This design was run with a modified .lib file in place of the original IHP SG13G2 PDK's. Gate delays, capacitances and power were changed (see the excerpt below), so these are not the results of the original IHP SG13G2. The PDK's .lef, .gds and wire RC files are unchanged.

### config.mk
export PLATFORM = ihp-sg13g2
export DESIGN_NAME = dht22_read_ctrl
export DESIGN_NICKNAME = d
export VERILOG_FILES = /design/src/rtl/dht22_pkg.sv /design/src/rtl/dht22_us_tick.sv /design/src/rtl/dht22_read_ctrl.sv
export SDC_FILE = /design/constraint.sdc
export NUM_CORES = 1
export LEC_CHECK = 0
export BUFFER_PORTS_ARGS = -buffer_cell sg13g2_buf_2
export CAP_MARGIN = 20
export CORE_MARGIN = 20
export CORE_UTILIZATION = 49
export DETAILED_ROUTE_END_ITERATION = 10
export GPL_TIMING_DRIVEN = 0
export LIB_FILES = /design/modified/sg13g2_stdcell_typ_1p20V_25C.lib
export PLACE_DENSITY_LB_ADDON = 0.25
export SLEW_MARGIN = 20
export SYNTH_ARGS = -nofsm -noshare
export SYNTH_HDL_FRONTEND = slang
export SYNTH_SLANG_ARGS = --single-unit
### constraint.sdc
create_clock -name clk -period 4.5 [get_ports clk]
set_input_delay 0 -clock clk [delete_from_list [all_inputs] [get_ports clk]]
set_output_delay 0 -clock clk [all_outputs]
set_load 0.02 [all_outputs]
### src/rtl/dht22_pkg.sv
// DHT22 reader shared types and helpers.
// FSM states, error codes, frame size and decode functions.
package dht22_pkg;

  typedef enum logic [2:0] {
    IDLE,
    START_LOW,
    RELEASE,
    RESP_LOW,
    RESP_HIGH,
    BIT_LOW,
    BIT_HIGH,
    CHECK
  } state_e;

  localparam logic [1:0] ERR_NONE   = 2'd0;
  localparam logic [1:0] ERR_NORESP = 2'd1;
  localparam logic [1:0] ERR_BIT    = 2'd2;
  localparam logic [1:0] ERR_CSUM   = 2'd3;

  localparam int FRAME_BITS = 40;
  localparam int CNT_W      = 21;

  // Sign-magnitude sensor word to two's complement.
  function automatic logic [15:0] dht_temp(
    input logic [15:0] w
  );
    logic [15:0] mag;
    mag = {1'b0, w[14:0]};
    return w[15] ? (~mag + 16'd1) : mag;
  endfunction

  // Wrap-around sum of the four data bytes.
  function automatic logic [7:0] dht_sum(
    input logic [FRAME_BITS-1:0] f
  );
    return f[39:32] + f[31:24] + f[23:16] + f[15:8];
  endfunction

endpackage

### src/rtl/dht22_us_tick.sv
// Microsecond tick prescaler.
// Emits a one-cycle pulse every CLKS_PER_US clocks.
module dht22_us_tick #(
  parameter int CLKS_PER_US = 100
) (
  input  logic clk,
  input  logic rst_n,
  output logic us_tick
);

  localparam int W =
    (CLKS_PER_US > 1) ? $clog2(CLKS_PER_US) : 1;
  localparam logic [W-1:0] LAST = W'(CLKS_PER_US - 1);

  logic [W-1:0] cnt_q, cnt_d;
  logic         tick_q, tick_d;

  // Next count and tick.
  always_comb begin
    cnt_d  = cnt_q + W'(1);
    tick_d = 1'b0;
    if (cnt_q == LAST) begin
      cnt_d  = '0;
      tick_d = 1'b1;
    end
  end

  // Prescaler state.
  always_ff @(posedge clk or negedge rst_n) begin
    if (!rst_n) begin
      cnt_q  <= '0;
      tick_q <= 1'b0;
    end else begin
      cnt_q  <= cnt_d;
      tick_q <= tick_d;
    end
  end

  assign us_tick = tick_q;

endmodule

### src/rtl/dht22_read_ctrl.sv
// DHT22 single-wire read sequencer.
// Start pulse, response timing, 40-bit decode, checksum, holdoff.
module dht22_read_ctrl
  import dht22_pkg::*;
#(
  parameter int CLKS_PER_US   = 100,
  parameter int START_LOW_US  = 1100,
  parameter int BIT_THRESH_US = 48,
  parameter int TIMEOUT_US    = 200,
  parameter int HOLDOFF_US    = 2000000
) (
  input  logic        clk,
  input  logic        rst_n,
  input  logic        req,
  input  logic        dht_in,
  output logic        dht_drive_low,
  output logic        busy,
  output logic        done,
  output logic        valid,
  output logic [1:0]  err,
  output logic [15:0] humidity,
  output logic [15:0] temperature
);

  localparam logic [CNT_W-1:0] START_C = CNT_W'(START_LOW_US);
  localparam logic [CNT_W-1:0] THR_C   = CNT_W'(BIT_THRESH_US);
  localparam logic [CNT_W-1:0] TMO_C   = CNT_W'(TIMEOUT_US);
  localparam logic [CNT_W-1:0] HOLD_C  = CNT_W'(HOLDOFF_US);
  localparam logic [5:0]       LAST_B  = 6'(FRAME_BITS - 1);

  logic us_tick;

  dht22_us_tick #(
    .CLKS_PER_US(CLKS_PER_US)
  ) u_tick (
    .clk    (clk),
    .rst_n  (rst_n),
    .us_tick(us_tick)
  );

  logic [1:0] sync_q;
  logic       prev_q;
  logic       fall, rise;

  // Pin synchronizer plus edge history; idles high like the pull-up.
  always_ff @(posedge clk or negedge rst_n) begin
    if (!rst_n) begin
      sync_q <= 2'b11;
      prev_q <= 1'b1;
    end else begin
      sync_q <= {sync_q[0], dht_in};
      prev_q <= sync_q[1];
    end
  end

  assign fall = prev_q & ~sync_q[1];
  assign rise = ~prev_q & sync_q[1];

  state_e                state_q, state_d;
  logic [CNT_W-1:0]      us_cnt_q, us_cnt_d;
  logic [CNT_W-1:0]      hold_cnt_q, hold_cnt_d;
  logic                  hold_act_q, hold_act_d;
  logic                  pend_q, pend_d;
  logic [FRAME_BITS-1:0] data_q, data_d;
  logic [5:0]            bit_idx_q, bit_idx_d;
  logic                  drive_q, drive_d;
  logic                  busy_q, busy_d;
  logic                  done_q, done_d;
  logic                  valid_q, valid_d;
  logic [1:0]            err_q, err_d;
  logic [15:0]           hum_q, hum_d;
  logic [15:0]           temp_q, temp_d;
  logic                  tmo, fin;
  logic [1:0]            fin_err;

  assign tmo = (us_cnt_q >= TMO_C);

  // Next-state, holdoff, decode and result logic.
  always_comb begin
    state_d    = state_q;
    hold_cnt_d = hold_cnt_q;
    hold_act_d = hold_act_q;
    pend_d     = pend_q;
    data_d     = data_q;
    bit_idx_d  = bit_idx_q;
    busy_d     = busy_q;
    done_d     = 1'b0;
    valid_d    = valid_q;
    err_d      = err_q;
    hum_d      = hum_q;
    temp_d     = temp_q;
    fin        = 1'b0;
    fin_err    = ERR_NONE;

    if (hold_act_q) begin
      if (hold_cnt_q >= HOLD_C) begin
        hold_act_d = 1'b0;
      end else if (us_tick) begin
        hold_cnt_d = hold_cnt_q + CNT_W'(1);
      end
    end

    unique case (state_q)
      IDLE: begin
        if (req || pend_q) begin
          if (!hold_act_q) begin
            state_d   = START_LOW;
            busy_d    = 1'b1;
            pend_d    = 1'b0;
            bit_idx_d = '0;
          end else begin
            pend_d = 1'b1;
          end
        end
      end
      START_LOW: begin
        if (us_cnt_q >= START_C) state_d = RELEASE;
      end
      RELEASE: begin
        if (fall) begin
          state_d = RESP_LOW;
        end else if (tmo) begin
          fin     = 1'b1;
          fin_err = ERR_NORESP;
        end
      end
      RESP_LOW: begin
        if (rise) begin
          state_d = RESP_HIGH;
        end else if (tmo) begin
          fin     = 1'b1;
          fin_err = ERR_NORESP;
        end
      end
      RESP_HIGH: begin
        if (fall) begin
          state_d = BIT_LOW;
        end else if (tmo) begin
          fin     = 1'b1;
          fin_err = ERR_NORESP;
        end
      end
      BIT_LOW: begin
        if (rise) begin
          state_d = BIT_HIGH;
        end else if (tmo) begin
          fin     = 1'b1;
          fin_err = ERR_BIT;
        end
      end
      BIT_HIGH: begin
        if (fall) begin
          data_d    = {data_q[FRAME_BITS-2:0],
                       (us_cnt_q > THR_C)};
          bit_idx_d = bit_idx_q + 6'd1;
          state_d   = (bit_idx_q == LAST_B) ? CHECK : BIT_LOW;
        end else if (tmo) begin
          fin     = 1'b1;
          fin_err = ERR_BIT;
        end
      end
      CHECK: begin
        fin = 1'b1;
        if (dht_sum(data_q) == data_q[7:0]) begin
          valid_d = 1'b1;
          hum_d   = data_q[39:24];
          temp_d  = dht_temp(data_q[23:8]);
        end else begin
          fin_err = ERR_CSUM;
        end
      end
      default: state_d = IDLE;
    endcase

    if (fin) begin
      state_d    = IDLE;
      busy_d     = 1'b0;
      done_d     = 1'b1;
      err_d      = fin_err;
      hold_act_d = 1'b1;
      hold_cnt_d = '0;
      if (fin_err != ERR_NONE) valid_d = 1'b0;
    end

    if (state_d != state_q) begin
      us_cnt_d = '0;
    end else if (us_tick && (us_cnt_q != '1)) begin
      us_cnt_d = us_cnt_q + CNT_W'(1);
    end else begin
      us_cnt_d = us_cnt_q;
    end

    drive_d = (state_d == START_LOW);
  end

  // FSM and registered outputs.
  always_ff @(posedge clk or negedge rst_n) begin
    if (!rst_n) begin
      state_q    <= IDLE;
      us_cnt_q   <= '0;
      hold_cnt_q <= '0;
      hold_act_q <= 1'b0;
      pend_q     <= 1'b0;
      data_q     <= '0;
      bit_idx_q  <= '0;
      drive_q    <= 1'b0;
      busy_q     <= 1'b0;
      done_q     <= 1'b0;
      valid_q    <= 1'b0;
      err_q      <= ERR_NONE;
      hum_q      <= '0;
      temp_q     <= '0;
    end else begin
      state_q    <= state_d;
      us_cnt_q   <= us_cnt_d;
      hold_cnt_q <= hold_cnt_d;
      hold_act_q <= hold_act_d;
      pend_q     <= pend_d;
      data_q     <= data_d;
      bit_idx_q  <= bit_idx_d;
      drive_q    <= drive_d;
      busy_q     <= busy_d;
      done_q     <= done_d;
      valid_q    <= valid_d;
      err_q      <= err_d;
      hum_q      <= hum_d;
      temp_q     <= temp_d;
    end
  end

  assign dht_drive_low = drive_q;
  assign busy          = busy_q;
  assign done          = done_q;
  assign valid         = valid_q;
  assign err           = err_q;
  assign humidity      = hum_q;
  assign temperature   = temp_q;

endmodule

### ihp-sg13g2_excerpts/config.mk
# From ihp-sg13g2/config.mk (excerpt)
# A value set with ?= is a default, which the design's own settings replace.
export DONT_USE_CELLS += \
sg13g2_lgcp_1 \
sg13g2_sighold \
sg13g2_slgcp_1 \
sg13g2_dfrbp_2
export IO_PLACER_V ?= Metal2
export IO_PLACER_H ?= Metal3
export MIN_ROUTING_LAYER    ?= Metal2
export MAX_ROUTING_LAYER    ?= Metal5
### ihp-sg13g2_excerpts/tech.lef
# From ihp-sg13g2/lef/sg13g2_tech.lef (excerpt)
LAYER Metal1
  TYPE ROUTING ;
  DIRECTION HORIZONTAL ;
  PITCH 0.42 ;
  WIDTH 0.16 ;
END Metal1
LAYER Metal2
  TYPE ROUTING ;
  DIRECTION VERTICAL ;
  PITCH 0.48 ;
  WIDTH 0.20 ;
END Metal2
LAYER Metal3
  TYPE ROUTING ;
  DIRECTION HORIZONTAL ;
  PITCH 0.42 ;
  WIDTH 0.20 ;
END Metal3
LAYER Metal4
  TYPE ROUTING ;
  DIRECTION VERTICAL ;
  PITCH 0.48 ;
  WIDTH 0.20 ;
END Metal4
LAYER Metal5
  TYPE ROUTING ;
  DIRECTION HORIZONTAL ;
  PITCH 0.42 ;
  WIDTH 0.20 ;
END Metal5
# From ihp-sg13g2/lef/sg13g2_stdcell.lef (excerpt)
SITE CoreSite
  CLASS CORE ;
  SIZE 0.48 BY 3.78 ;
END CoreSite
### ihp-sg13g2_excerpts/setRC.tcl
# From ihp-sg13g2/setRC.tcl (excerpt)
# kohm/um and pF/um, for estimates until the routed wires are extracted.
set_layer_rc -layer Metal2 -resistance 2.53519E-03 -capacitance 1.69121E-04
set_layer_rc -layer Metal3 -resistance 1.54329E-03 -capacitance 1.82832E-04
set_layer_rc -layer Metal4 -resistance 6.31424E-04 -capacitance 1.66454E-04
set_layer_rc -layer Metal5 -resistance 6.84051E-04 -capacitance 8.57431E-05
set_wire_rc -signal -resistance 2.07259E-03 -capacitance 1.73072E-04
set_wire_rc -clock -resistance 2.48603E-03 -capacitance 1.44812E-04
### ihp-sg13g2_excerpts/modified/cells.lib
/* modified .lib (not the original values) */
/* Excerpt of the modified library that the flow read. It holds, for a selection of cell families,
   the type with the most instances after synthesis of run 1. Some cells of the worst setup path
   after synthesis of run 1 are included. Delay tables are given for some arcs of that path, cut to
   the rows and columns near its slews and loads. Where several tables fit an arc's edges, the
   slowest sets its delay; tables that set no delay on this path are left out. Further tables are
   examples, with their first few index points only. Other cells, attributes and tables are omitted.
   */
/* /design/modified/sg13g2_stdcell_typ_1p20V_25C.lib (modified) */
library (sg13g2_stdcell_typ_1p20V_25C) {
  delay_model : table_lookup;
  capacitive_load_unit (1,pf);
  leakage_power_unit : "1pW";
  time_unit : "1ns";
  voltage_unit : "1V";
  input_threshold_pct_fall : 50;
  input_threshold_pct_rise : 50;
  nom_voltage : 1.2;
  output_threshold_pct_fall : 50;
  output_threshold_pct_rise : 50;
  slew_lower_threshold_pct_fall : 20;
  slew_lower_threshold_pct_rise : 20;
  slew_upper_threshold_pct_fall : 80;
  slew_upper_threshold_pct_rise : 80;
  power_lut_template (POWER_7x7ds1) {
    variable_1 : input_transition_time;
    variable_2 : total_output_net_capacitance;
  }
  lu_table_template (TIMING_DELAY_7x7ds1) {
    variable_1 : input_net_transition;
    variable_2 : total_output_net_capacitance;
  }
  power_lut_template (passive_POWER_7x1ds1) {
    variable_1 : input_transition_time;
  }
  cell (sg13g2_a21o_1) {
    area : 12.7008;
    pin (X) {
      direction : "output";
      function : "((A1*A2)+B1)";
      max_capacitance : 0.3;
      timing () {
        related_pin : "A2";
        timing_sense : positive_unate;
        timing_type : combinational;
        when : "!B1";
        cell_fall (TIMING_DELAY_7x7ds1) {
          index_1 ("0.0186, 0.0966, 0.174");
          index_2 ("0.001, 0.0234");
          values ( \
            "0.0844645, 0.138628", \
            "0.110715, 0.165431", \
            "0.128985, 0.184856" \
          );
        }
      }
    }
    pin (A1) {
      direction : "input";
      capacitance : 0.00288063;
      rise_capacitance : 0.00287258;
      fall_capacitance : 0.0028887;
    }
    pin (A2) {
      direction : "input";
      capacitance : 0.00297578;
      rise_capacitance : 0.00302247;
      fall_capacitance : 0.00292908;
    }
    pin (B1) {
      direction : "input";
      capacitance : 0.00278953;
      rise_capacitance : 0.00285772;
      fall_capacitance : 0.00272135;
    }
  }
  cell (sg13g2_a21oi_1) {
    area : 9.072;
    cell_leakage_power : 66.3967;
    pin (Y) {
      direction : "output";
      function : "!((A1*A2)+B1)";
      max_capacitance : 0.3;
    }
    pin (A1) {
      direction : "input";
      capacitance : 0.00319476;
      rise_capacitance : 0.00316508;
      fall_capacitance : 0.00322444;
    }
    pin (A2) {
      direction : "input";
      capacitance : 0.00323246;
      rise_capacitance : 0.00328157;
      fall_capacitance : 0.00318335;
    }
    pin (B1) {
      direction : "input";
      capacitance : 0.00305099;
      rise_capacitance : 0.00312573;
      fall_capacitance : 0.00297626;
    }
  }
  cell (sg13g2_and2_1) {
    area : 9.072;
    cell_leakage_power : 56.4201;
    pin (X) {
      direction : "output";
      function : "(A*B)";
      max_capacitance : 0.3;
      timing () {
        related_pin : "A";
        timing_sense : positive_unate;
        timing_type : combinational;
        cell_rise (TIMING_DELAY_7x7ds1) {
          index_1 ("0.0186, 0.0966");
          index_2 ("0.001, 0.0234, 0.039");
          values ( \
            "0.0656345, 0.133731, 0.176997", \
            "0.0975023, 0.166563, 0.209753" \
          );
        }
      }
    }
    pin (A) {
      direction : "input";
      capacitance : 0.0020849;
      rise_capacitance : 0.00208638;
      fall_capacitance : 0.00208341;
    }
    pin (B) {
      direction : "input";
      capacitance : 0.00207962;
      rise_capacitance : 0.00212339;
      fall_capacitance : 0.00203585;
    }
  }
  cell (sg13g2_buf_1) {
    area : 7.2576;
    cell_leakage_power : 82.7377;
    pin (X) {
      direction : "output";
      function : "A";
      max_capacitance : 0.3;
    }
    pin (A) {
      direction : "input";
      capacitance : 0.00230866;
      rise_capacitance : 0.00233858;
      fall_capacitance : 0.00227873;
    }
  }
  cell (sg13g2_buf_16) {
    area : 45.36;
    pin (X) {
      direction : "output";
      function : "A";
      max_capacitance : 4.8;
      timing () {
        related_pin : "A";
        timing_sense : positive_unate;
        timing_type : combinational;
        cell_fall (TIMING_DELAY_7x7ds1) {
          index_1 ("0.0186, 0.0966, 0.174");
          index_2 ("0.001, 0.3744");
          values ( \
            "0.0460797, 0.0945788", \
            "0.0731146, 0.122558", \
            "0.0910646, 0.141999" \
          );
        }
      }
    }
    pin (A) {
      direction : "input";
      capacitance : 0.0173909;
      rise_capacitance : 0.0176825;
      fall_capacitance : 0.0170993;
    }
  }
  cell (sg13g2_dfrbpq_1) {
    area : 48.9888;
    cell_leakage_power : 280.784;
    pin (Q) {
      direction : "output";
      function : "IQ";
      max_capacitance : 0.3;
      timing () {
        related_pin : "CLK";
        timing_sense : non_unate;
        timing_type : rising_edge;
        cell_fall (TIMING_DELAY_7x7ds1) {
          index_1 ("0.0186, 0.0966");
          index_2 ("0.001, 0.0234");
          values ( \
            "0.120342, 0.163112", \
            "0.149677, 0.192545" \
          );
        }
      }
    }
    pin (CLK) {
      direction : "input";
      capacitance : 0.00315744;
      rise_capacitance : 0.00338506;
      fall_capacitance : 0.00289187;
      internal_power () {
        rise_power (passive_POWER_7x1ds1) {
          index_1 ("0.0186, 0.0966");
          values ( \
            "0.0185586, 0.0179096" \
          );
        }
      }
    }
    pin (D) {
      direction : "input";
      capacitance : 0.00161837;
      rise_capacitance : 0.00160686;
      fall_capacitance : 0.00162988;
    }
    pin (RESET_B) {
      direction : "input";
      capacitance : 0.00579879;
      rise_capacitance : 0.00581011;
      fall_capacitance : 0.00578935;
    }
    ff (IQ,IQN) {
      clear : "RESET_B'";
      clocked_on : "CLK";
      next_state : "D";
    }
  }
  cell (sg13g2_inv_1) {
    area : 5.4432;
    cell_leakage_power : 32.1316;
    pin (Y) {
      direction : "output";
      function : "!(A)";
      max_capacitance : 0.3;
      timing () {
        related_pin : "A";
        timing_sense : negative_unate;
        timing_type : combinational;
        cell_rise (TIMING_DELAY_7x7ds1) {
          index_1 ("0.0186, 0.0966");
          index_2 ("0.001, 0.0234, 0.039");
          values ( \
            "0.0137783, 0.0568809, 0.0858518", \
            "0.0266884, 0.0853439, 0.115469" \
          );
        }
      }
    }
    pin (A) {
      direction : "input";
      capacitance : 0.0025807;
      rise_capacitance : 0.00262728;
      fall_capacitance : 0.00253414;
    }
  }
  cell (sg13g2_mux2_1) {
    area : 18.144;
    cell_leakage_power : 113.316;
    pin (X) {
      direction : "output";
      function : "(!S*A0)+(S*A1)";
      max_capacitance : 0.3;
      timing () {
        related_pin : "S";
        timing_sense : negative_unate;
        timing_type : combinational;
        when : "(A0 * !A1)";
        cell_fall (TIMING_DELAY_7x7ds1) {
          index_1 ("0.0186, 0.0966");
          index_2 ("0.001, 0.0234");
          values ( \
            "0.113658, 0.167841", \
            "0.141033, 0.195158" \
          );
        }
      }
      internal_power () {
        related_pin : "S";
        rise_power (POWER_7x7ds1) {
          index_1 ("0.0186, 0.0966");
          index_2 ("0.001, 0.0234");
          values ( \
            "0.00943984, 0.00983566", \
            "0.00934485, 0.0097206" \
          );
        }
      }
    }
    pin (A0) {
      direction : "input";
      capacitance : 0.00250249;
      rise_capacitance : 0.00254071;
      fall_capacitance : 0.00246427;
    }
    pin (A1) {
      direction : "input";
      capacitance : 0.00259615;
      rise_capacitance : 0.00263421;
      fall_capacitance : 0.00255809;
    }
    pin (S) {
      direction : "input";
      capacitance : 0.00454528;
      rise_capacitance : 0.00458693;
      fall_capacitance : 0.00450363;
    }
  }
  cell (sg13g2_nand2_1) {
    area : 7.2576;
    cell_leakage_power : 31.6858;
    pin (Y) {
      direction : "output";
      function : "!(A*B)";
      max_capacitance : 0.3;
      timing () {
        related_pin : "A";
        timing_sense : negative_unate;
        timing_type : combinational;
        cell_rise (TIMING_DELAY_7x7ds1) {
          index_1 ("0.0186, 0.0966");
          index_2 ("0.001, 0.0234, 0.039");
          values ( \
            "0.0172657, 0.0660138, 0.098873", \
            "0.0332163, 0.0984299, 0.132461" \
          );
        }
      }
    }
    pin (A) {
      direction : "input";
      capacitance : 0.00282821;
      rise_capacitance : 0.00286909;
      fall_capacitance : 0.00278734;
    }
    pin (B) {
      direction : "input";
      capacitance : 0.00291856;
      rise_capacitance : 0.00303411;
      fall_capacitance : 0.002803;
    }
  }
  cell (sg13g2_nor2_1) {
    area : 7.2576;
    cell_leakage_power : 48.0956;
    pin (Y) {
      direction : "output";
      function : "!(A+B)";
      max_capacitance : 0.3;
    }
    pin (A) {
      direction : "input";
      capacitance : 0.00301027;
      rise_capacitance : 0.00298206;
      fall_capacitance : 0.00303849;
    }
    pin (B) {
      direction : "input";
      capacitance : 0.00288987;
      rise_capacitance : 0.00296284;
      fall_capacitance : 0.00281689;
    }
  }
  cell (sg13g2_nor4_2) {
    area : 21.7728;
    pin (Y) {
      direction : "output";
      function : "!(A+B+C+D)";
      max_capacitance : 0.6;
      timing () {
        related_pin : "C";
        timing_sense : negative_unate;
        timing_type : combinational;
        cell_rise (TIMING_DELAY_7x7ds1) {
          index_1 ("0.0186, 0.0966, 0.174");
          index_2 ("0.001, 0.0468");
          values ( \
            "0.0585533, 0.234564", \
            "0.0737056, 0.251283", \
            "0.0838912, 0.266827" \
          );
        }
      }
    }
    pin (A) {
      direction : "input";
      capacitance : 0.00570129;
      rise_capacitance : 0.00563543;
      fall_capacitance : 0.00576715;
    }
    pin (B) {
      direction : "input";
      capacitance : 0.00565999;
      rise_capacitance : 0.00564281;
      fall_capacitance : 0.00567715;
    }
    pin (C) {
      direction : "input";
      capacitance : 0.00561534;
      rise_capacitance : 0.00564315;
      fall_capacitance : 0.00558753;
    }
    pin (D) {
      direction : "input";
      capacitance : 0.00547863;
      rise_capacitance : 0.00566149;
      fall_capacitance : 0.00529577;
    }
  }
  cell (sg13g2_o21ai_1) {
    area : 9.072;
    cell_leakage_power : 55.7216;
    pin (Y) {
      direction : "output";
      function : "!((A1+A2)*B1)";
      max_capacitance : 0.3;
      timing () {
        related_pin : "B1";
        timing_sense : negative_unate;
        timing_type : combinational;
        when : "(!A1 * A2)";
        cell_fall (TIMING_DELAY_7x7ds1) {
          index_1 ("0.0186, 0.0966, 0.174, 0.3294");
          index_2 ("0.001, 0.0234");
          values ( \
            "0.0201515, 0.0827779", \
            "0.0338703, 0.108837", \
            "0.0411553, 0.131114", \
            "0.0504758, 0.165466" \
          );
        }
      }
    }
    pin (A1) {
      direction : "input";
      capacitance : 0.00262981;
      rise_capacitance : 0.00270206;
      fall_capacitance : 0.00255756;
    }
    pin (A2) {
      direction : "input";
      capacitance : 0.00260567;
      rise_capacitance : 0.00275148;
      fall_capacitance : 0.00245985;
    }
    pin (B1) {
      direction : "input";
      capacitance : 0.00250351;
      rise_capacitance : 0.0025737;
      fall_capacitance : 0.00243332;
    }
  }
  cell (sg13g2_or2_1) {
    area : 9.072;
    cell_leakage_power : 62.0433;
    pin (X) {
      direction : "output";
      function : "(A+B)";
      max_capacitance : 0.3;
    }
    pin (A) {
      direction : "input";
      capacitance : 0.00212313;
      rise_capacitance : 0.002115;
      fall_capacitance : 0.00213124;
    }
    pin (B) {
      direction : "input";
      capacitance : 0.00197552;
      rise_capacitance : 0.00202011;
      fall_capacitance : 0.00193093;
    }
  }
  cell (sg13g2_or4_2) {
    area : 16.3296;
    pin (X) {
      direction : "output";
      function : "(A+B+C+D)";
      max_capacitance : 0.6;
      timing () {
        related_pin : "C";
        timing_sense : positive_unate;
        timing_type : combinational;
        cell_fall (TIMING_DELAY_7x7ds1) {
          index_1 ("0.0186, 0.0966, 0.174");
          index_2 ("0.001, 0.0468, 0.078");
          values ( \
            "0.148178, 0.221938, 0.253707", \
            "0.166281, 0.240093, 0.271943", \
            "0.182703, 0.256716, 0.288436" \
          );
        }
      }
    }
    pin (A) {
      direction : "input";
      capacitance : 0.00220841;
      rise_capacitance : 0.0022176;
      fall_capacitance : 0.00219922;
    }
    pin (B) {
      direction : "input";
      capacitance : 0.00214581;
      rise_capacitance : 0.00217343;
      fall_capacitance : 0.0021182;
    }
    pin (C) {
      direction : "input";
      capacitance : 0.00211861;
      rise_capacitance : 0.00216051;
      fall_capacitance : 0.00207671;
    }
    pin (D) {
      direction : "input";
      capacitance : 0.00204513;
      rise_capacitance : 0.00213554;
      fall_capacitance : 0.00195473;
    }
  }
  cell (sg13g2_xnor2_1) {
    area : 14.5152;
    cell_leakage_power : 70.1161;
    pin (Y) {
      direction : "output";
      function : "!(A^B)";
      max_capacitance : 0.3;
      timing () {
        related_pin : "A";
        timing_sense : positive_unate;
        timing_type : combinational;
        when : "B";
        cell_fall (TIMING_DELAY_7x7ds1) {
          index_1 ("0.0186, 0.0966, 0.174, 0.3294");
          index_2 ("0.001, 0.0234, 0.039");
          values ( \
            "0.0633618, 0.149475, 0.206682", \
            "0.0949933, 0.181288, 0.238627", \
            "0.115855, 0.202575, 0.259852", \
            "0.145817, 0.233502, 0.29086" \
          );
        }
      }
      timing () {
        related_pin : "A";
        timing_sense : non_unate;
        timing_type : combinational;
        cell_fall (TIMING_DELAY_7x7ds1) {
          index_1 ("0.0186, 0.0966, 0.174, 0.3294");
          index_2 ("0.001, 0.0234");
          values ( \
            "0.0431157, 0.127897", \
            "0.0686693, 0.160674", \
            "0.0853882, 0.189042", \
            "0.108476, 0.236004" \
          );
        }
      }
      internal_power () {
        related_pin : "B";
        rise_power (POWER_7x7ds1) {
          index_1 ("0.0186, 0.0966");
          index_2 ("0.001, 0.0234, 0.039");
          values ( \
            "0.00755693, 0.00752552, 0.00735407", \
            "0.0072366, 0.00738636, 0.00734997" \
          );
        }
      }
    }
    pin (A) {
      direction : "input";
      capacitance : 0.00421634;
      rise_capacitance : 0.00424124;
      fall_capacitance : 0.00419145;
    }
    pin (B) {
      direction : "input";
      capacitance : 0.00381623;
      rise_capacitance : 0.00383221;
      fall_capacitance : 0.00380026;
    }
  }
}
(results with the modified .lib)
[Word-level counts from Yosys, hierarchy flattened]
Cells that the tools add are included.
Word-level totals
  output and inout bits: 38
  logic and storage cells: 121
  flip-flop bits (word level): 142
Operators by class
  $add $sub $neg: 8
  equal/unequal tests: 18
  order comparisons: 4
  mux-type cells: 49
  bitwise operators: 5
  reductions and logical operators: 19
Operators by type and width (number)
  $mux 21: 6
  $add 21x1->21 const B: 2
  $mux 3: 9
  $add 8x8->8: 3
  $ge 21x11->1 const B: 1
  $ge 21x21->1 const B: 1
  $ge 21x8->1 const B: 1
  $gt 21x6->1 const B: 1
  $ne 21x21->1 const B: 1
  $pmux 3 s7: 1
  $mux 1: 20
  $mux 6: 3
  $add 16x1->16 const B: 1
  $mux 16: 1
  $not 15->16: 1
  $reduce_bool 2->1: 7
  $eq 3x3->1 const B: 4
  $pmux 6 s2: 1
  $mux 2: 5
  $pmux 2 s5: 1
  $eq 8x8->1: 1
  $ne 2x2->1 const B: 4
  $add 7x1->7 const B: 1
  $eq 7x7->1 const B: 1
  other kinds (18): 26

[Depth between registers and ports, before layout]
Gate-level depths: netlist of run 1.
  depth after elaboration: 9
  mapped depth: 15
  depth with buffers taken out: 10

[Hierarchy]
From an unflattened synthesis of run 1, not the netlist that was laid out.
Unflattened totals
  cells, all modules: 768
  area, all modules: 13863.7 µm²
Modules (own cells, without submodules)
  dht22_read_ctrl: cells each 729, area an instance 13165.2 µm², instances 1, sequential area each 6564.5 µm²
  dht22_us_tick: cells each 39, area an instance 698.5 µm², instances 1, sequential area each 391.9 µm²

[Worst setup path before layout of run 1]
OpenSTA, ideal clock, no wires.
  kind: flip-flop to flip-flop
  start: reg data_q[9]
  end: reg temp_q[10] (netlist: temperature[10])
  clock period less this slack: 1.679 ns
  stages on the path, launching flop included: 13
  required time: 4.406 ns
  setup slack: 2.821 ns
  arrival: 1.585 ns
  cells stage by stage: dfrbpq_1 > buf_16 > xnor2_1 > xnor2_1 > a221oi_1 > o21ai_1 > a21o_1 > a221oi_1 > xnor2_1 > or4_2 > nor4_2 > buf_8 > mux2_1
Between the ends
  longest elaborated chain between the ends: 3
RTL lines
  start, declared: line dht22_read_ctrl.sv:64  | logic [FRAME_BITS-1:0] data_q, data_d;
  start signal, assigned: line dht22_read_ctrl.sv:219  | data_q <= data_d;
  $add 8x8->8 / $not 15->16 (equally long branches): line dht22_pkg.sv:37, dht22_pkg.sv:30
  $eq 8x8->1 / $add 16x1->16 (equally long branches): line dht22_read_ctrl.sv:164, dht22_pkg.sv:30
  $reduce_and 2->1 (no line) / $mux 16 (equally long branches)
  end signal, assigned: line dht22_read_ctrl.sv:227  | temp_q <= temp_d;
  end, declared: line dht22_read_ctrl.sv:72  | logic [15:0] temp_q, temp_d;
Several ways; a longest one is shown, not always the timed one.
A chain may end at the register's enable or synchronous reset.

[Worst setup path in the final report of run 1]
  start: reg data_q[27]
  end: reg hum_q[11] (netlist: humidity[11])
Between the ends
  longest elaborated chain between the ends: 5
RTL lines
  $add 8x8->8 (3 in series): line dht22_pkg.sv:37  | return f[39:32] + f[31:24] + f[23:16] + f[15:8];
  $eq 8x8->1: line dht22_read_ctrl.sv:164  | if (dht_sum(data_q) == data_q[7:0]) begin
  $reduce_and 2->1 (no line)
  end signal, assigned: line dht22_read_ctrl.sv:226  | hum_q <= hum_d;
  end, declared: line dht22_read_ctrl.sv:71  | logic [15:0] hum_q, hum_d;
Every way passes these cells.

[Use of the excerpt's cells after synthesis of run 1]
Cells by type
  dfrbpq_1: number 142, total area 6956.4 µm²
  nor2_1: number 83, total area 602.4 µm²
  xnor2_1: number 66, total area 958.0 µm²
  nand2_1: number 66, total area 479.0 µm²
  mux2_1: number 64, total area 1161.2 µm²
  o21ai_1: number 38, total area 344.7 µm²
  buf_1: number 34, total area 246.8 µm²
  inv_1: number 28, total area 152.4 µm²
  a21oi_1: number 27, total area 244.9 µm²
  and2_1: number 23, total area 208.7 µm²
  or2_1: number 9, total area 81.6 µm²
  a21o_1: number 5, total area 63.5 µm²
  buf_16: number 2, total area 90.7 µm²
  nor4_2: number 1, total area 21.8 µm²
  or4_2: number 1, total area 16.3 µm²
  types not in the excerpt (22): number 202, total area 2469.1 µm²
  total: number 791, total area 14097.6 µm²

[Cell delays on the worst setup path before layout of run 1]
OpenSTA, ideal clock, no wires.
Start of the path
  kind: flip-flop to flip-flop
  clock arrival at the launching flip-flop: 0.0000 ns
Arcs
  dfrbpq_1: pins CLK->Q, edge in and out rise->fall, slew at the input 0.0000 ns, load capacitance 0.0171 pF, arc delay 0.1441 ns
  buf_16: pins A->X, edge in and out fall->fall, slew at the input 0.0473 ns, load capacitance 0.0205 pF, arc delay 0.0586 ns
  xnor2_1: pins A->Y, edge in and out fall->fall, slew at the input 0.0152 ns, load capacitance 0.0080 pF, arc delay 0.0889 ns
  xnor2_1: pins A->Y, edge in and out fall->fall, slew at the input 0.0600 ns, load capacitance 0.0164 pF, arc delay 0.1395 ns
  a221oi_1: pins A1->Y, edge in and out fall->rise, slew at the input 0.1038 ns, load capacitance 0.0048 pF, arc delay 0.1443 ns
  o21ai_1: pins B1->Y, edge in and out rise->fall, slew at the input 0.1100 ns, load capacitance 0.0061 pF, arc delay 0.0526 ns
  a21o_1: pins A2->X, edge in and out fall->fall, slew at the input 0.0412 ns, load capacitance 0.0059 pF, arc delay 0.1039 ns
  a221oi_1: pins B1->Y, edge in and out fall->rise, slew at the input 0.0309 ns, load capacitance 0.0139 pF, arc delay 0.1808 ns
  xnor2_1: pins A->Y, edge in and out rise->fall, slew at the input 0.2015 ns, load capacitance 0.0021 pF, arc delay 0.0947 ns
  or4_2: pins C->X, edge in and out fall->fall, slew at the input 0.0460 ns, load capacitance 0.0107 pF, arc delay 0.1701 ns
  nor4_2: pins C->Y, edge in and out fall->rise, slew at the input 0.0455 ns, load capacitance 0.0318 pF, arc delay 0.1824 ns
  buf_8: pins A->X, edge in and out rise->rise, slew at the input 0.2080 ns, load capacitance 0.0459 pF, arc delay 0.1056 ns
  mux2_1: pins S->X, edge in and out rise->fall, slew at the input 0.0321 ns, load capacitance 0.0016 pF, arc delay 0.1199 ns
At the end point
  arrival: 1.5855 ns
  required time: 4.4064 ns
  setup slack: 2.8209 ns

(results with the modified .lib)
==> impl_metrics.csv, run 1 <==
group,metric,value,unit
clock_tree,clkTransAtPathRegs,20,ps
die,die_y,210,um
sta,hold_violations,0,
setup_path,crit_buf_inv,6,
pwr,vdd.ir_drop.worst,11.2,mV
setup_path,crit_required,4660,ps
route,via_count,5740,
sta,period_share,51.9,%
placed_design,port_buffers,41,
setup_path,worst_setup_path_start_kind,"flip-flop",
route,drtAntennaViolNets,0,
clock_tree,cts_tree,"done",
setup_path,slowest_delay,250,ps
sta,setup_violations,0,
die,start_util,50.0,%
route,wl,23.1,mm
route,viasPerCell,6.04,
clock_tree,worstSkewPairLatency,270,ps
clock_tree,cts_root_buffer,"buf_8",
pwr,finalPower,5100,uW
grt,overflow,0,
pwr,p_leak,0.596,uW
cells_and_area,antenna_cells,0,
sta,grt_setup_unrepaired,"false",
worst_hold_path,hold_path_class,"input pin to asynchronous set/reset pin",
synth,syn-num-nets,795,
route,firstDrtPassIters,4,
synth,syn-cell-area,14100,sq um
clock_tree,htree_levels,5,
grt,antenna_found_initial,0,
setup_path,r2r_slack,2160,ps
synth,synthCells,791,
die,dieWidth,210,um
setup_path,cpLargestDelayFamily,"buffers and inverters",
route,drt_iter0_markers,219,
setup_path,crit_start,"data_q[27]$_DFFE_PN0P_",
synth,synthFlopType,"dfrbpq_1",
die,rows,44,
sta,drv_fanout,1,
sta,fmax,0.428,GHz
setup_path,crit_type,"flip-flop to flip-flop",
route,routedWlPerCell,24.3,um
setup_path,arrival,2500,ps
setup_path,crit_slowest_cell,"a221oi_1",
cells_and_area,syn2layout_area_growth,17.7,%
placed_design,gp_congestion,0.514,
die,die-area,43900,sq um
setup_path,r2r-end,"humidity[11]$_DFFE_PN0P_",
clock_tree,clockBufferDepth,3,
synth,seq_area_frac_synth,49.3,%
setup_path,r2r_start,"data_q[27]$_DFFE_PN0P_",
setup_path,critPathCaptureType,"flip-flop",
sta,drv_slew,0,
sta,skew,19.1,ps
sta,timing.setup.tns,0,ps
die,nWellTaps,0,
clock_tree,cts_resized,0,
setup_path,path_cells,"buf_4 > buf_1 > a21oi_1 > a221oi_1 > xnor2_1 > xnor2_1 > nor2_1 > a221oi_1 > xnor2_1 > or4_2 > or4_1 > buf_4 > buf_1 > buf_4 > buf_1 > mux2_1",
sta,worst_pin_slew,278,ps
flow_run,cap_violations,0,
sta,fin_crit,2340,ps
clock_tree,numCtsBuffers,49,
run_status,failed_checks,"fanout limit",
cells_and_area,fillCellCount,1437,
clock_tree,post-cts-setup-buffers,0,
setup_path,r2r_cells,16,
grt,grt_pass1_wl,36.8,mm
synth,yosysUniqueCellTypes,37,
die,core_area,28200,sq um
sta,relSlewSlack,88.9,%
synth,ys_warn_count,1,
grt,grt_usage,7.12,%
clock_tree,numClockSinks,142,
clock_tree,ctsHoldBuffers,2,
cells_and_area,drive_gt1_share,15.3,%
pwr,power.density,307,nW/um^2
cells_and_area,num-nets-final,942,
grt,grt_pass1_vias,5803,
placed_design,dp.final_hpwl,17.0,mm
route,drc_errors,0,
grt,grt_max_degree,17,
die,ios,42,
run_status,outcome,"complete, but fails checks",
setup_path,critPathMaxFanout,8,
synth,syn_avg_cell_area,17.8,sq um
synth,synth-seq-cells,142,
==> cell usage in the layout (no fill, tap or decap), types with 10 or more instances in the layout <==
cell	synthesis	layout
buf_8	4	37
xnor2_1	66	66
inv_1	28	28
nand2b_1	13	13
nor2_1	83	83
nand2_1	66	66
nor3_1	20	20
a21oi_1	27	27
buf_4	14	28
nor2b_1	12	12
buf_2	5	46
buf_16	2	18
mux2_1	64	64
mux2_2	10	10
o21ai_1	38	38
xor2_1	38	38
buf_1	34	87
nand3_1	30	30
dfrbpq_1	142	142
and2_1	23	23
nand4_1	11	11
==> metal layers <==
metal   routed length [um]  part of all wire (%)  up-vias  GRT usage [%]
Metal3                9470                    41      103           10.6
Metal2               12900                    56     2555           18.8
Metal5                   0                     0        -              0
Metal1                   -                     -     3082              -
Metal4                 677                   2.9        0              0
==> power by group <==
part           switching, uW  internal [uW]
logic                   42.7           25.1
clock network            480           1650
registers               4.87           2900
==> synthesized netlist by cell type, types with 7 or more instances <==
cell	n	area [sq um]
and2_1	23	209
nand2_1	66	479
nand3_1	30	272
buf_4	14	203
dfrbpq_1	142	6960
nand2b_1	13	118
xnor2_1	66	958
or2_1	9	81.6
o21ai_1	38	345
xor2_1	38	552
nor2b_1	12	109
a221oi_1	9	131
nand4_1	11	120
nor4_1	7	76.2
nor2_1	83	602
mux2_2	10	200
a21oi_1	27	245
mux2_1	64	1160
inv_1	28	152
nor3_1	20	181
a22oi_1	7	75.9
and3_1	7	88.9
buf_1	34	247
==> cells by family after synthesis <==
group	count (synthesis)	synth area share (%)
compound gates	87	6.20
buf+inv	87	5.91
mux	74	9.65
flops	142	49.3
simple gates	297	18.2
xor+xnor	104	10.7
==> flip-flops by register name, indices dropped and copies added, names as in the netlist <==
name and count:
busy 1, valid 1, u_tick.cnt_q 7, temperature 16
done 1, bit_idx_q 6, dht_drive_low 1, hold_cnt_q 21
data_q 40, us_cnt_q 21, err 2, state_q 3
hold_act_q 1, humidity 16, prev_q 1, u_tick.us_tick 1
sync_q 2, pend_q 1
==> stage by stage <==
step                      worst slack [ps]  cells  instance area [sq um]  hold slack (ps)  util, %
after floorplan                       2820    791                  14100             37.6        -
after global placement                2550    832                  14500             78.8     51.3
after detailed placement              2160    885                  14900             79.2     52.7
after CTS                             2130    950                  16600             22.3     58.9
after global routing                  1970    950                  16600             19.1     58.9
final                                 2160    950                  16600             30.0     58.9
==> worst max-delay path by stage <==
stage,to,slack [ps],depth (start not counted)
floorplan,temperature[10]$_DFFE_PN0P_,2820,12
global placement,temperature[12]$_DFFE_PN0P_,2550,12
detailed placement,humidity[10]$_DFFE_PN0P_,2160,16
CTS,humidity[11]$_DFFE_PN0P_,2130,16
global route,humidity[11]$_DFFE_PN0P_,1970,16
finish,humidity[11]$_DFFE_PN0P_,2160,16
==> layout make-up <==
cell class	count	area [sq um]	share of cell area (%)
clock buffers	63	1710	10.3
flip-flops and latches	142	6960	41.9
plain buffers	59	680	4.10
inverters	28	152	0.918
repair buffers	96	789	4.76
multi-input cells	562	6310	38.0
No activity file was read; power rests on OpenSTA's default activity.
==> run 2, diff against run 1 <==
==> constraint.sdc (replaced) <==
create_clock -name clk -period 1.93 [get_ports clk]
set_input_delay 0 -clock clk [delete_from_list [all_inputs] [get_ports clk]]
set_output_delay 0 -clock clk [all_outputs]
set_load 0.02 [all_outputs]
(results with the modified .lib)
==> impl_metrics.csv, run 2 (synthesis gave the netlist of run 1 again) <==
group,metric,value,unit
route,drt_iter0_markers,225,
cells_and_area,largest_reg_flops,40,
pwr,vdd.ir_drop.worst,26.1,mV
setup_path,cp_common_cell,"buf_2",
cells_and_area,final_cells,982,
clock_tree,numCtsBuffers,49,
setup_path,worst_setup_path_start_kind,"flip-flop",
die,nWellTaps,0,
cells_and_area,seq_area,6960,sq um
cells_and_area,final_cell_mix,"dfrbpq_1 (138), buf_1 (101), nor2_1 (82), nand2_1 (66), xnor2_1 (66)",
sta,timing.setup.tns,0,ps
sta,skew,19.7,ps
sta,hold_violations,0,
grt,grt_max_degree,17,
setup_path,slowest_delay,150,ps
cells_and_area,antenna_cells,0,
clock_tree,clkTransAtPathRegs,20,ps
die,ios,42,
grt,antenna_found_initial,0,
setup_path,crit_slowest_cell,"dfrbpq_1",
route,viasPerCell,5.97,
grt,grt_usage,7.21,%
placed_design,dp.final_hpwl,17.0,mm
setup_path,crit_type,"flip-flop to flip-flop",
route,routedWlPerCell,24.3,um
sta,setup_violations,0,
cells_and_area,num-nets-final,974,
sta,drv_fanout,1,
clock_tree,cts_tree,"done",
setup_path,arrival,2020,ps
sta,relSlewSlack,90.7,%
flow_run,cap_violations,0,
die,die-area,43900,sq um
die,core_area,28200,sq um
setup_path,critPathMaxFanout,8,
setup_path,crit_start,"data_q[27]$_DFFE_PN0P_",
setup_path,r2r_start,"data_q[27]$_DFFE_PN0P_",
cells_and_area,regMostFlops,"data_q",
die,rows,44,
placed_design,gp_congestion,0.514,
clock_tree,worstSkewPairLatency,270,ps
sta,period_share,95.9,%
clock_tree,clockBufferDepth,3,
die,die_y,210,um
cells_and_area,final_area,16900,sq um
pwr,power.density,702,nW/um^2
pwr,p_leak,0.583,uW
grt,grt_pass1_vias,5882,
setup_path,r2r_slack,80,ps
route,firstDrtPassIters,4,
cells_and_area,top_regs,"data_q (40), hold_cnt_q (21), us_cnt_q (21)",
cells_and_area,final_common_cell,"dfrbpq_1",
clock_tree,htree_levels,5,
cells_and_area,multi_input_area,6320,sq um
sta,fmax,0.540,GHz
sta,drv_slew,0,
route,drc_errors,0,
cells_and_area,drive_gt1_share,17.2,%
route,drtAntennaViolNets,0,
sta,worst_pin_slew,232,ps
die,dieWidth,210,um
clock_tree,numClockSinks,142,
run_status,outcome,"complete, but fails checks",
placed_design,port_buffers,41,
setup_path,critPathCaptureType,"flip-flop",
setup_path,crit_required,2100,ps
route,via_count,5866,
run_status,failed_checks,"fanout limit",
grt,overflow,0,
placed_design,dp_cells,885,
setup_path,path_cells,"buf_4 > buf_4 > a21oi_2 > a221oi_1 > xnor2_1 > xnor2_1 > nor2_1 > a221oi_1 > buf_2 > mux2_1 > nand4_1 > buf_2 > buf_1 > nor4_2 > buf_2 > buf_8 > buf_2 > mux2_1",
placed_design,place_area,14900,sq um
worst_hold_path,hold_path_class,"input pin to asynchronous set/reset pin",
cells_and_area,syn2layout_area_growth,20.1,%
sta,fin_crit,1850,ps
die,start_util,50.0,%
sta,hold_slack,28.1,ps
clock_tree,cts_root_buffer,"buf_8",
cells_and_area,fillCellCount,1426,
route,wl,23.9,mm
grt,grt_pass1_wl,37.3,mm
run 2: cell count changes in the layout (fill, tap and decap cells not counted), moves of 2 or more:
cell	change
buf_1	+14
buf_8	+2
dfrbpq_1	-4
buf_2	+16
dfrbpq_2	+4
run 2: worst paths after layout:
kind,endpoint,cells after the start
max in group asynchronous,humidity[2]$_DFFE_PN0P_,5
worst min register to register,sync_q[1]$_DFF_PN1_,0
worst max register to register,temperature[7]$_DFFE_PN0P_,18
worst min-delay path,humidity[6]$_DFFE_PN0P_,2
min in group clk,sync_q[0]$_DFF_PN1_,3
worst max-delay path,temperature[7]$_DFFE_PN0P_,18
run 2: repair_timing:
item,in CTS,in global routing
endpoints found under the hold margin,2,0
endpoints found under the setup margin,32,22
gates resized for setup,9,21
cloned,0,0
pin swaps,12,21
hold buffers,2,0
setup buffers,15,20
run 2: layout make-up:
type | count | area share (%)
inverter | 28 | 0.900
clock buffer | 63 | 10.1
multi-input combinational | 562 | 37.3
sequential | 142 | 41.1
buffer | 56 | 3.73
timing repair buffer | 131 | 6.87
run 2: per-stage QoR:
stage	total power (uW)	worst slack, ps	util, %
floorplan	6870	251	-
global placement	6950	-18.9	51.3
detailed placement	6960	-411	52.7
CTS	11900	8.47	59.4
global route	12100	-52.7	60.1
finish	11900	79.3	60.1
run 2: metal layers:
metal / routed length [um] / GRT usage, % / up-vias
Metal4: 677 / 0 / 2
Metal5: 7 / 0 / -
Metal3: 9630 / 10.6 / 119
Metal2: 13600 / 19.1 / 2598
Metal1: - / - / 3147
run 2: where the power goes:
part           internal, uW  switching [uW]
Clock                  3850            1120
Sequential             6750            11.3
Combinational          58.4            99.3
run 2: critical path: cells and delay by family (launching register included):
kind / cells / cell delay [ps]
muxes: 2 / 220
DFF: 1 / 150
AOI/OAI and AO/OA: 3 / 340
and+or+nand+nor: 3 / 210
buffers and inverters: 8 / 600
xor gates and xnor gates: 2 / 250
==> run 3, diff against run 2 <==
--- a/config.mk
+++ b/config.mk
@@ -13,6 +13,7 @@
 export GPL_TIMING_DRIVEN = 0
 export LIB_FILES = /design/modified/sg13g2_stdcell_typ_1p20V_25C.lib
 export PLACE_DENSITY_LB_ADDON = 0.25
+export RECOVER_POWER = 100
 export SLEW_MARGIN = 20
 export SYNTH_ARGS = -nofsm -noshare
 export SYNTH_HDL_FRONTEND = slang
(results with the modified .lib)
==> impl_metrics.csv, run 3 (synthesis gave the netlist of run 1 again) <==
group,metric,value,unit
run_status,outcome,"complete, but fails checks",
run_status,failed_checks,"fanout limit",
setup_path,critPathCapture,"temperature[7]$_DFFE_PN0P_",
die,nWellTaps,0,
sta,relSlewSlack,90.6,%
route,via_count,5859,
sta,fmax,0.537,GHz
grt,grt_usage,7.21,%
sta,drv_fanout,1,
die,start_util,50.0,%
cells_and_area,top_regs,"data_q (40), hold_cnt_q (21), us_cnt_q (21)",
pwr,p_leak,0.584,uW
route,wl,23.8,mm
cells_and_area,syn2layout_area_growth,19.6,%
sta,skew,11.2,ps
cells_and_area,multi_input_area,6320,sq um
grt,antenna_found_initial,0,
sta,drv_slew,0,
placed_design,dp.final_hpwl,17.0,mm
worst_hold_path,hold_path_class,"input pin to asynchronous set/reset pin",
die,die_y,210,um
cells_and_area,final_common_cell,"buf_1",
clock_tree,numCtsBuffers,49,
setup_path,r2r-end,"temperature[7]$_DFFE_PN0P_",
pwr,vdd.ir_drop.worst,26.1,mV
clock_tree,numClockSinks,142,
route,firstDrtPassIters,4,
setup_path,crit_start,"data_q[25]$_DFFE_PN0P_",
sta,fin_crit,1860,ps
route,drt_iter0_markers,236,
route,drc_errors,0,
route,drtAntennaViolNets,0,
clock_tree,cts_tree,"done",
setup_path,crit_required,2090,ps
die,rows,44,
clock_tree,clockBufferDepth,3,
placed_design,port_buffers,41,
die,dieWidth,210,um
cells_and_area,antenna_cells,0,
clock_tree,htree_levels,5,
route,routedWlPerCell,24.2,um
cells_and_area,drive_gt1_share,13.1,%
pwr,power.density,705,nW/um^2
setup_path,critPathMaxFanout,8,
sta,hold_violations,0,
sta,worst_pin_slew,236,ps
grt,overflow,0,
cells_and_area,largest_reg_flops,40,
cells_and_area,num-nets-final,974,
route,viasPerCell,5.97,
cells_and_area,fillCellCount,1435,
cells_and_area,seq_area,6960,sq um
die,die-area,43900,sq um
grt,grt_pass1_vias,5882,
flow_run,cap_violations,0,
setup_path,arrival,2030,ps
placed_design,dp_slack,-411,ps
grt,grt_pass1_wl,37.3,mm
cells_and_area,fin_util,59.8,%
sta,fin_ws,67.5,ps
setup_path,r2r_cells,18,
placed_design,gp_congestion,0.514,
setup_path,crit_type,"flip-flop to flip-flop",
sta,period_share,96.5,%
die,core_area,28200,sq um
clock_tree,clkTransAtPathRegs,20,ps
grt,grt_max_degree,17,
setup_path,critPathCaptureType,"flip-flop",
sta,setup_violations,0,
clock_tree,cts_root_buffer,"buf_8",
cells_and_area,final_cell_mix,"buf_1 (141), dfrbpq_1 (138), nor2_1 (82), nand2_1 (66), xnor2_1 (66)",
clock_tree,worstSkewPairLatency,270,ps
setup_path,r2r_start,"data_q[25]$_DFFE_PN0P_",
setup_path,r2r_slack,70,ps
die,ios,42,
setup_path,worst_setup_path_start_kind,"flip-flop",
cells_and_area,regMostFlops,"data_q",
==> run 3: cell types whose count changed in the layout (fill, tap and decap cells not counted) <==
cell   change
buf_1     +40
buf_2     -39
buf_4      -1
==> run 3: per-stage QoR <==
stage	hold WS (ps)	setup TNS, ps	std cells	power [uW]	instance area [sq um]
6_report	49.9	0	982	11900	16900
5_1_grt	19.1	-448	982	12100	16900
4_1_cts	22.3	0	965	11900	16700
3_5_place_dp	79.2	-7390	885	6960	14900
3_3_place_gp	78.8	-167	832	6950	14500
2_1_floorplan	37.6	0	791	6870	14100
==> run 3: routing by layer <==
| metal | share of wire (%) | track usage (%) | wire length, um | vias up |
|---|---|---|---|---|
| Metal1 | - | - | - | 3147 |
| Metal2 | 57 | 19.1 | 13500 | 2604 |
| Metal3 | 40 | 10.6 | 9580 | 106 |
| Metal4 | 3.1 | 0 | 731 | 2 |
| Metal5 | 0.097 | 0 | 23 | - |
==> run 3: how the worst min path moves through the flow <==
stage                                         end  slack (ps)  cells after the start
final                     humidity[6]$_DFFE_PN0P_          50                      2
after CTS                 humidity[6]$_DFFE_PN0P_          20                      2
after detailed placement      sync_q[0]$_DFF_PN1_          80                      2
after global routing          sync_q[0]$_DFF_PN1_          20                      3
after global placement        sync_q[0]$_DFF_PN1_          80                      2
after floorplan               sync_q[0]$_DFF_PN1_          40                      1
==> run 3: timing repair <==
action / 4_1_cts / 5_1_grt
resized for setup: 9 / 21
pin swaps: 12 / 21
setup buffers: 15 / 20
endpoints found under the hold margin: 2 / 0
hold buffers: 2 / 0
setup endpoints to repair: 32 / 22
==> run 3: cell type report <==
type / count / area share [%]
multi-input combinational: 562 / 37.5
sequential: 142 / 41.3
timing repair buffer: 131 / 6.48
inverter: 28 / 0.904
buffer: 56 / 3.70
clock buffer: 63 / 10.1
==> run 3: where the power goes <==
part	total, uW	internal (uW)	switching [uW]
logic	156	56.8	99.4
registers	6760	6750	11.2
clock network	4970	3850	1120
total	11900	10700	1230
==> run 3: critical path: stages (launching register included) <==
cell and delay, ps:
dfrbpq_2 140, buf_8 50, xor2_1 90, xnor2_1 130, buf_1 70, a221oi_1 150, o21ai_1 60, a21o_1 120
a221oi_1 120, buf_2 90, mux2_1 80, nand4_1 100, buf_2 80, buf_1 50, nor4_2 70, buf_2 80
buf_8 50, buf_2 90, mux2_1 140
